[src/rtl/shift_arbiter.sv]
// Round-robin arbiter sharing one external 8-bit logical right shifter between two requesters.
// Optional macro SHIFT_ARB_SAT_EN: shift amounts of 8 or more yield 8'h00 instead of B mod 8.
module shift_arbiter (
    input  logic       clk,
    input  logic       rst_n,
    input  logic       r0_valid,
    output logic       r0_ready,
    input  logic [7:0] r0_a,
    input  logic [7:0] r0_b,
    input  logic       r1_valid,
    output logic       r1_ready,
    input  logic [7:0] r1_a,
    input  logic [7:0] r1_b,
    output logic [7:0] sh_a,
    output logic [7:0] sh_b,
    input  logic [7:0] sh_res,
    output logic       out_valid,
    input  logic       out_ready,
    output logic [7:0] out_res,
    output logic       out_id
);

    typedef enum logic [1:0] {
        IDLE = 2'd0,
        EXEC = 2'd1,
        DONE = 2'd2
    } state_t;

    state_t     state_r;
    state_t     state_s;
    logic       last_gnt_r;
    logic [7:0] op_a_r;
    logic [7:0] op_b_r;
    logic       op_id_r;
    logic [7:0] out_res_r;
    logic       out_id_r;
    logic       out_valid_r;

    logic       gnt_id_s;
    logic       accept_s;
    logic [7:0] res_s;

    // Grant selection; ready is gated by rst_n so it drops the instant reset asserts.
    always_comb begin
        gnt_id_s = 1'b0;
        if (r0_valid && r1_valid) begin
            gnt_id_s = ~last_gnt_r;
        end else if (r1_valid) begin
            gnt_id_s = 1'b1;
        end else begin
            gnt_id_s = 1'b0;
        end
        accept_s = rst_n && (state_r == IDLE) && (r0_valid || r1_valid);
        r0_ready = accept_s && !gnt_id_s;
        r1_ready = accept_s && gnt_id_s;
    end

    // Result post-processing applied at capture time.
    always_comb begin
        res_s = sh_res;
`ifdef SHIFT_ARB_SAT_EN
        if (op_b_r[7:3] != 5'd0) begin
            res_s = 8'h00;
        end else begin
            res_s = sh_res;
        end
`endif
    end

    // Next-state logic.
    always_comb begin
        state_s = state_r;
        case (state_r)
            IDLE: begin
                if (accept_s) begin
                    state_s = EXEC;
                end else begin
                    state_s = IDLE;
                end
            end
            EXEC: state_s = DONE;
            DONE: begin
                if (out_ready) begin
                    state_s = IDLE;
                end else begin
                    state_s = DONE;
                end
            end
            default: state_s = IDLE;
        endcase
    end

    // State register.
    always_ff @(posedge clk or negedge rst_n) begin
        if (!rst_n) begin
            state_r <= IDLE;
        end else begin
            state_r <= state_s;
        end
    end

    // Operand latch, round-robin pointer and registered result channel.
    always_ff @(posedge clk or negedge rst_n) begin
        if (!rst_n) begin
            last_gnt_r  <= 1'b1;
            op_a_r      <= 8'h00;
            op_b_r      <= 8'h00;
            op_id_r     <= 1'b0;
            out_res_r   <= 8'h00;
            out_id_r    <= 1'b0;
            out_valid_r <= 1'b0;
        end else begin
            if (accept_s) begin
                op_a_r     <= gnt_id_s ? r1_a : r0_a;
                op_b_r     <= gnt_id_s ? r1_b : r0_b;
                op_id_r    <= gnt_id_s;
                last_gnt_r <= gnt_id_s;
            end
            if (state_r == EXEC) begin
                out_res_r   <= res_s;
                out_id_r    <= op_id_r;
                out_valid_r <= 1'b1;
            end else if ((state_r == DONE) && out_ready) begin
                out_valid_r <= 1'b0;
            end
        end
    end

    assign sh_a      = op_a_r;
    assign sh_b      = op_b_r;
    assign out_res   = out_res_r;
    assign out_id    = out_id_r;
    assign out_valid = out_valid_r;

endmodule

[config.mk]
export PLATFORM = ihp-sg13g2
export DESIGN_NAME = shift_arbiter
export DESIGN_NICKNAME = d
export VERILOG_FILES = /design/src/rtl/shift_arbiter.sv
export SDC_FILE = /design/constraint.sdc
export NUM_CORES = 1
export LEC_CHECK = 0
export BUFFER_PORTS_ARGS = -buffer_cell sg13g2_buf_2
export CAP_MARGIN = 20
export CORE_MARGIN = 20
export CORE_UTILIZATION = 51
export CTS_CLUSTER_SIZE = 7
export DETAILED_ROUTE_END_ITERATION = 8
export GPL_TIMING_DRIVEN = 0
export PLACE_DENSITY = 0.95
export SLEW_MARGIN = 15
export SYNTH_ARGS = -nofsm -noshare
export SYNTH_HDL_FRONTEND = slang
export SYNTH_SLANG_ARGS = --single-unit
export TNS_END_PERCENT = 50
[constraint.sdc]
create_clock -name clk -period 2 [get_ports clk]
set_clock_uncertainty 0.05 [all_clocks]
set_input_delay 0.4 -clock clk [delete_from_list [all_inputs] [get_ports clk]]
set_output_delay 0.4 -clock clk [all_outputs]
set_load 0.02 [all_outputs]
==> impl_metrics.csv, run 1 <==
group,metric,value,unit
status,status,"complete, no violations",
logic_synthesis,netlist_area,2550,um^2
global_routing,grt_start_max_net_pins,9,
setup_path,cp_max_fo,8,
clock_network,cts-root-buf,"buf_4",
clock_network,post_cts_resized,0,
placement,pre_cts_ws,0.112,ns
die,num_rows,18,
setup_path,crit_family,"buffers and inverters",
die,die_w,111,um
routing,vias,1289,
job,max-cap-violations,0,
placement,gp_congestion,0.550,
timing,finalHoldViolCount,0,
placement,io_buffers,71,
finish,synthToLayoutAreaGrowth,34.7,%
finish,final_nets,273,
logic_synthesis,syn_inst,132,
clock_network,cts_buffers,9,
logic_synthesis,synth_ff_type,"dfrbpq_1",
die,dieArea,12300,um^2
timing,final-setup-viol-count,0,
setup_path,required,1.55,ns
routing,firstDrtPassIters,4,
clock_network,clockBufferDepth,2,
die,coreArea,4800,um^2
clock_network,cts_setup_buffers,0,
pwr,vdd_drop_max,3.87,mV
die,start_util,0.532,
clock_network,cts_tree,"done",
setup_path,start_kind,"input pin",
timing,worst_slew_pin_slew,0.233,ns
clock_network,clock-sinks,30,
logic_synthesis,synth.largest_area_cell,"dfrbpq_1",
timing,final.period_utilization,0.939,
routing,ant_nets,0,
setup_path,slowest_stage,"buf_1",
setup_path,critPathBufInv,6,
finish,layout-drive-gt1-share,0.404,
clock_network,hold_buffers,0,
logic_synthesis,ys_types,22,
die,n_tap_cell,0,
clock_network,cts_max_level,3,
logic_synthesis,synth_top_cell_area_share,0.575,
finish,final_cell_area,3440,um^2
setup_path,critPathMaxStageDelay,0.22,ns
global_routing,grt.total_usage,0.0711,
pwr,p_leak,108,nW
global_routing,grt_overflow,0,
pwr,p_per_area,649,nW/um^2
logic_synthesis,yosysWarnings,1,
global_routing,grt_pass1_wl,9240,um
routing,drt_iter0_drc,53,
routing,wirelength,6100,um
finish,layout_common_cells,"buf_2, dfrbpq_1, inv_1, o21ai_1",
logic_synthesis,synth_seq_area_share,0.575,
finish,antenna_cells,0,
finish,final_common_cell,"buf_2",
logic_synthesis,syn_nets,177,
placement,placed_cell_area,3300,um^2
die,die_y,111,um
global_routing,antenna_found_initial,0,
logic_synthesis,synth_area_leaders,"dfrbpq_1, nand3b_1, a22oi_1",
setup_path,cp.arrival,1.43,ns
worst_hold_path,hp-class,"flop to flop",
routing,routed_via_density,5.65,
routing,drc_errors,0,
setup_path,crit_chain,"buf_2, buf_1, buf_1, and2_1, buf_2, buf_1, and3_1, buf_2",
setup_path,crit_type,"input pin to primary output",
setup_path,end_kind,"primary output",
timing,fmax,533,MHz
timing,rsz0062_at_grt,"false",
timing,drv_fanout,0,
timing,setup_ws,0.122,ns
timing,drv_slew,0,
finish,fin_cells,228,
timing,holdWs,0.234,ns
timing,fin_setup_tns,0,ns
timing,final.min_clock_period,1.88,ns
clock_network,path_clk_slew,0.04,ns
timing,slew_headroom,0.907,
global_routing,grt_pass1_vias,1302,
placement,hpwl,5070,um
routing,wl_per_cell,26.8,um
die,io_pins,73,
logic_synthesis,ys_ff_latch,30,
placement,place_inst,217,
clock_network,clk_latency,0.21,ns
logic_synthesis,synth.avg_cell_area,19.4,um^2
[power breakdown]
part	switching (mW)	total (mW)	internal (mW)
combinational	0.376	0.686	0.310
clock	0.135	0.302	0.167
sequential	0.0857	1.24	1.16
total	0.596	2.23	1.64
[sequential cells by signal, indices dropped and copies added, names as in the netlist]
| signal | cells |
|---|---|
| out_valid | 1 |
| op_id_r | 1 |
| sh_a | 8 |
| state_r | 2 |
| sh_b | 8 |
| out_res | 8 |
| out_id | 1 |
| last_gnt_r | 1 |
[through the flow]
stage | total power [mW] | util
after CTS | 2.25 | 0.717
final | 2.23 | 0.717
after floorplan | 1.63 | -
after detailed placement | 1.95 | 0.687
after global routing | 2.35 | 0.717
after global placement | 1.91 | 0.666
[metal layers]
| layer | wire (um) | share of wire | vias to the layer above | GRT usage |
|---|---|---|---|---|
| Metal5 | 0 | 0 | - | 0 |
| Metal4 | 241 | 0.040 | 0 | 0 |
| Metal3 | 2530 | 0.42 | 33 | 0.104 |
| Metal2 | 3320 | 0.54 | 577 | 0.193 |
| Metal1 | - | - | 679 | - |
[cell type report]
cell class | instances | area [um^2]
flip-flops and latches | 30 | 1470
inverters | 18 | 98.0
multi-input cells | 75 | 869
plain buffers | 9 | 118
clock inverters | 2 | 10.9
repair buffers | 85 | 746
fillers | 235 | 1360
clock buffers | 9 | 131
[cells in the mapped netlist (2+ instances only)]
library cell,number
a21oi_1,2
o21ai_1,17
a21o_1,2
a22oi_1,16
buf_4,2
buf_1,2
dfrbpq_1,30
nand2_2,2
nand3b_1,16
mux2_1,9
buf_8,2
inv_1,18
buf_2,3
nor2_1,3
[worst register-to-register path, stage delays in order (launching register included)]
cell      delay, ns
dfrbpq_1       0.23
nor2_2         0.05
nand3_1        0.05
buf_4          0.10
buf_1          0.19
buf_8          0.13
buf_1          0.18
a22oi_1        0.12
[final timing paths]
kind / slack (ns) / cells after the start / start / to
min reg2reg: 0.23 / 2 / op_id_r$_DFFE_PN0P_ / op_id_r$_DFFE_PN0P_
max reg2reg: 0.78 / 7 / state_r[0]$_DFF_PN0_ / sh_a[6]$_DFFE_PN0P_
min: 0.23 / 2 / op_id_r$_DFFE_PN0P_ / op_id_r$_DFFE_PN0P_
max in group asynchronous: 0.91 / 4 / rst_n / out_res[6]$_DFFE_PN0P_
min in group asynchronous: 0.44 / 2 / rst_n / state_r[0]$_DFF_PN0_
max: 0.12 / 8 / rst_n / r1_ready
[kinds of logic after synthesis]
family | share of synthesized area
AOI/OAI and AO/OA | 0.145
DFF | 0.575
and+or+nand+nor | 0.131
buffers and inverters | 0.0845
muxes | 0.0639
(Power assumes the default switching activity.)
==> run 2, diff against run 1 <==
--- a/config.mk
+++ b/config.mk
@@ -7,7 +7,7 @@
 export LEC_CHECK = 0
 export BUFFER_PORTS_ARGS = -buffer_cell sg13g2_buf_2
 export CAP_MARGIN = 20
-export CORE_MARGIN = 20
+export CORE_MARGIN = 22
 export CORE_UTILIZATION = 51
 export CTS_CLUSTER_SIZE = 7
 export DETAILED_ROUTE_END_ITERATION = 8
==> run 2 against run 1 <==
Net effect: cell area up 0.32%; sequential power is essentially flat; die area increased by 7.4%; power rose by 0.98%; clock-buffer cell count is the same; worst hold slack gained 0.0083 ns; sequential share of layout area fell by 0.13 points; wire length increased by 5.1%; critical path type unchanged; largest power group unchanged.
==> impl_metrics.csv, run 2 (synthesis gave the netlist of run 1 again) <==
group,metric,value,unit
status,status,"complete, no violations",
setup_path,cp-endpoint,"r1_ready",
global_routing,grt_overflow,0,
routing,firstDrtPassIters,4,
die,n_tap_cell,0,
placement,hpwl,5220,um
clock_network,cts_max_level,3,
finish,final_common_cell,"buf_2",
pwr,total_power,2.26,mW
routing,drt_iter0_drc,63,
timing,rsz0062_at_grt,"false",
setup_path,critPathBufInv,6,
pwr,vdd_drop_max,4.61,mV
routing,vias,1276,
timing,slew_headroom,0.910,
routing,wirelength,6410,um
timing,drv_slew,0,
global_routing,antenna_found_initial,0,
timing,final.min_clock_period,1.89,ns
setup_path,start_kind,"input pin",
setup_path,crit_chain,"buf_2, buf_1, buf_1, and2_1, buf_2, buf_1, and3_1, buf_2",
die,die_y,115,um
setup_path,end_kind,"primary output",
finish,final_nets,273,
timing,fmax,529,MHz
finish,antenna_cells,0,
setup_path,slowest_stage,"buf_1",
placement,gp_congestion,0.541,
global_routing,grt_pass1_wl,9460,um
finish,n_fill_cell,235,
timing,finalHoldViolCount,0,
routing,ant_nets,0,
finish,regArea,1470,um^2
clock_network,clk_latency,0.22,ns
setup_path,r2r-start,"state_r[1]$_DFF_PN0_",
clock_network,clock-sinks,30,
placement,io_buffers,71,
routing,routed_via_density,5.60,
clock_network,cts_buffers,9,
finish,multi_input_area,869,um^2
clock_network,cts_tree,"done",
finish,layout_common_cells,"buf_2, dfrbpq_1, inv_1, o21ai_1",
clock_network,clockBufferDepth,2,
setup_path,ff2ff_path_depth,7,
pwr,p_per_area,653,nW/um^2
setup_path,crit_start,"rst_n",
setup_path,required,1.55,ns
routing,drc_errors,0,
finish,layout-drive-gt1-share,0.417,
setup_path,cp_max_fo,8,
global_routing,grt_pass1_vias,1290,
die,dieArea,13200,um^2
pwr,p_leak,107,nW
die,start_util,0.532,
clock_network,path_clk_slew,0.04,ns
timing,final-setup-viol-count,0,
finish,final_util,0.719,
die,io_pins,73,
setup_path,cp.arrival,1.44,ns
die,num_rows,18,
clock_network,cts_setup_buffers,0,
finish,synthToLayoutAreaGrowth,35.2,%
global_routing,grt_start_max_net_pins,9,
timing,drv_fanout,0,
timing,holdWs,0.242,ns
timing,final.period_utilization,0.946,
global_routing,grt.total_usage,0.0722,
clock_network,cts-root-buf,"buf_4",
job,max-cap-violations,0,
worst_hold_path,hp-class,"flop to flop",
setup_path,r2r-end,"sh_a[7]$_DFFE_PN0P_",
setup_path,r2r_slack,0.77,ns
timing,worst_slew_pin_slew,0.226,ns
die,die_w,115,um
setup_path,critPathMaxStageDelay,0.24,ns
setup_path,crit_type,"input pin to primary output",
setup_path,crit_cells,8,
finish,fin_cells,228,
routing,wl_per_cell,28.1,um
setup_path,crit_family,"buffers and inverters",
placement,place_inst,217,
timing,fin_setup_tns,0,ns
die,coreArea,4800,um^2
-- run 2: changes by cell type in the layout (fill, tap and decap cells not counted) --
cell	change
buf_1	-3
buf_2	+2
buf_4	+1
-- run 2: final cells by class --
cell class,count,area share
clock buffer,9,0.0378
multi-input combinational,75,0.252
sequential,30,0.426
buffer,9,0.0342
clock inverter,2,0.00315
inverter,18,0.0284
timing repair buffer,85,0.219
-- run 2: stage by stage --
stage	worst slack [ns]	instance area [um^2]
floorplan	0.731	2550
global placement	0.270	3200
detailed placement	-0.139	3300
CTS	0.0243	3450
global route	0.0208	3450
finish	0.109	3450
-- run 2: how the worst min path moves through the flow --
stage,from,endpoint,cells past startpoint
after global placement,op_id_r$_DFFE_PN0P_,op_id_r$_DFFE_PN0P_,2
final,op_id_r$_DFFE_PN0P_,op_id_r$_DFFE_PN0P_,2
after global routing,op_id_r$_DFFE_PN0P_,op_id_r$_DFFE_PN0P_,2
after detailed placement,op_id_r$_DFFE_PN0P_,op_id_r$_DFFE_PN0P_,2
after CTS,op_id_r$_DFFE_PN0P_,op_id_r$_DFFE_PN0P_,2
after floorplan,op_id_r$_DFFE_PN0P_,op_id_r$_DFFE_PN0P_,2
-- run 2: worst reg2reg max path: stages, from the launching register on --
cell      delay, ns
dfrbpq_1       0.21
nor2_2         0.08
and2_1         0.10
buf_2          0.08
buf_1          0.16
buf_2          0.14
buf_1          0.17
a22oi_1        0.11
-- run 2: report_power, final --
part | internal, mW | switching, mW | total (mW)
clock | 0.167 | 0.143 | 0.310
sequential | 1.16 | 0.0879 | 1.25
combinational | 0.312 | 0.385 | 0.698
total | 1.64 | 0.617 | 2.25
-- run 2: timing repair --
action / in CTS / in global routing
gates resized for setup: 2 / 2
setup endpoints to repair: 1 / 1
hold buffers: 0 / 0
-- run 2: metal layers --
metal   vias up  wire length [um]  track usage
Metal3       38              2640        0.101
Metal2      566              3600        0.202
Metal4        0               173            0
Metal5        -                 0            0
Metal1      672                 -            -
==> run 3, diff against run 2 <==
==> constraint.sdc (replaced) <==
create_clock -name clk -period 2 [get_ports clk]
set_clock_uncertainty 0.05 [all_clocks]
set_input_delay 0.4 -clock clk [delete_from_list [all_inputs] [get_ports clk]]
set_output_delay 0.4 -clock clk [all_outputs]
set_load 0.05 [all_outputs]
==> run 3 against run 2 <==
Net effect: worst hold slack worse by 0.0023 ns; maximum frequency down 1.1%; die area unchanged; critical path type unchanged.
==> impl_metrics.csv, run 3 (synthesis gave the netlist of run 1 again) <==
group,metric,value,unit
setup_path,crit_type,"input pin to primary output",
timing,fmax,523,MHz
clock_network,cts_max_level,3,
timing,drv_slew,0,
routing,ant_nets,0,
pwr,vdd_drop_max,5.05,mV
setup_path,cp.arrival,1.46,ns
timing,drv_fanout,0,
clock_network,clockBufferDepth,2,
setup_path,critPathMaxStageDelay,0.16,ns
placement,gp_congestion,0.541,
routing,vias,1268,
die,coreArea,4800,um^2
routing,drc_errors,0,
finish,layout-drive-gt1-share,0.421,
global_routing,grt_overflow,0,
die,dieArea,13200,um^2
global_routing,grt_pass1_wl,9470,um
placement,hpwl,5220,um
setup_path,end_kind,"primary output",
timing,final.period_utilization,0.957,
timing,final-setup-viol-count,0,
clock_network,path_clk_slew,0.04,ns
finish,final_common_cell,"buf_2",
pwr,p_per_area,730,nW/um^2
setup_path,crit_family,"buffers and inverters",
worst_hold_path,min_to,"op_id_r$_DFFE_PN0P_",
die,io_pins,73,
setup_path,r2r_slack,0.78,ns
clock_network,cts_tree,"done",
status,status,"complete, no violations",
finish,multi_input_area,869,um^2
setup_path,crit_chain,"buf_2, buf_1, buf_4, buf_2, nand3_1, buf_4, buf_2, nor2b_2, buf_4",
global_routing,grt.total_usage,0.0723,
die,die_y,115,um
worst_hold_path,min_path_cells,2,
routing,wirelength,6420,um
clock_network,cts_buffers,9,
job,max-cap-violations,0,
setup_path,start_kind,"input pin",
worst_hold_path,hold_start,"op_id_r$_DFFE_PN0P_",
finish,final_nets,273,
finish,antenna_cells,0,
global_routing,grt_start_max_net_pins,9,
clock_network,cts-root-buf,"buf_4",
setup_path,slowest_stage,"buf_4",
setup_path,cp_max_fo,8,
timing,final.min_clock_period,1.91,ns
global_routing,antenna_found_initial,0,
clock_network,clk_latency,0.22,ns
timing,rsz0062_at_grt,"false",
die,die_w,115,um
finish,layout_common_cells,"buf_2, dfrbpq_1, inv_1, o21ai_1",
routing,wl_per_cell,28.2,um
finish,regArea,1470,um^2
timing,slew_headroom,0.911,
setup_path,critPathBufInv,7,
setup_path,ff2ff_path_depth,7,
clock_network,clock-sinks,30,
setup_path,r2r-end,"sh_a[7]$_DFFE_PN0P_",
finish,final_util,0.721,
placement,io_buffers,71,
clock_network,cts_setup_buffers,0,
setup_path,required,1.55,ns
worst_hold_path,hp-class,"flop to flop",
routing,firstDrtPassIters,4,
global_routing,grt_pass1_vias,1292,
setup_path,r2r-start,"state_r[1]$_DFF_PN0_",
die,start_util,0.532,
timing,worst_slew_pin_slew,0.224,ns
pwr,p_leak,107,nW
finish,synthToLayoutAreaGrowth,35.4,%
routing,drt_iter0_drc,53,
finish,n_fill_cell,232,
timing,finalHoldViolCount,0,
pwr,total_power,2.53,mW
die,num_rows,18,
routing,routed_via_density,5.56,
die,n_tap_cell,0,
run 3: cell types whose count changed in the layout (fill, tap and decap cells not counted):
cell and change:
buf_1 -1, buf_4 +1
run 3: repair_timing:
item                                   CTS  global route
gates resized for setup                  3             3
endpoints found under the hold margin    0             0
hold buffers                             0             0
setup endpoints to repair                1             2
gates cloned                             0             0
run 3: power breakdown:
| group | switching, mW | internal, mW | total, mW |
|---|---|---|---|
| Combinational | 0.648 | 0.319 | 0.968 |
| Sequential | 0.0886 | 1.16 | 1.25 |
| Clock | 0.143 | 0.167 | 0.310 |
| Total | 0.880 | 1.65 | 2.53 |
run 3: tightest hold or removal path, delay by kind of cell (launching register included):
family / cells / cell delay (ns)
compound gates: 1 / 0.05
simple gates: 1 / 0.03
flops: 1 / 0.18
run 3: area by class of cell:
cell class              instances  area share
flip-flops and latches         30       0.425
multi-input cells              75       0.251
repair buffers                 85       0.221
clock buffers                   9      0.0378
plain buffers                   9      0.0341
inverters                      18      0.0283
clock inverters                 2     0.00315
run 3: how the worst max path moves through the flow:
| stage | from | to | slack [ns] | depth (start not counted) |
|---|---|---|---|---|
| 2_1_floorplan | r0_valid | r0_ready | 0.64 | 5 |
| 3_3_place_gp | rst_n | r1_ready | 0.22 | 5 |
| 3_5_place_dp | rst_n | r0_ready | -0.19 | 9 |
| 4_1_cts | rst_n | r0_ready | 0.01 | 9 |
| 5_1_grt | rst_n | r0_ready | 0.002 | 9 |
| 6_report | rst_n | r0_ready | 0.09 | 9 |
run 3: through the flow:
stage / cells / hold WS, ns / setup TNS [ns] / setup WS (ns) / instance area [um^2]
2_1_floorplan: 132 / 0.212 / 0 / 0.640 / 2550
3_3_place_gp: 203 / 0.223 / 0 / 0.225 / 3200
3_5_place_dp: 217 / 0.232 / -0.338 / -0.185 / 3300
4_1_cts: 228 / 0.242 / 0 / 0.0123 / 3450
5_1_grt: 228 / 0.260 / 0 / 0.00234 / 3460
6_report: 228 / 0.240 / 0 / 0.0869 / 3460
run 3: layer usage:
layer | GRT usage | part of all wire | vias up | routed length (um)
Metal2 | 0.202 | 0.56 | 558 | 3610
Metal3 | 0.101 | 0.41 | 38 | 2630
Metal1 | - | - | 672 | -
Metal5 | 0 | 0 | - | 0
Metal4 | 0 | 0.028 | 0 | 177
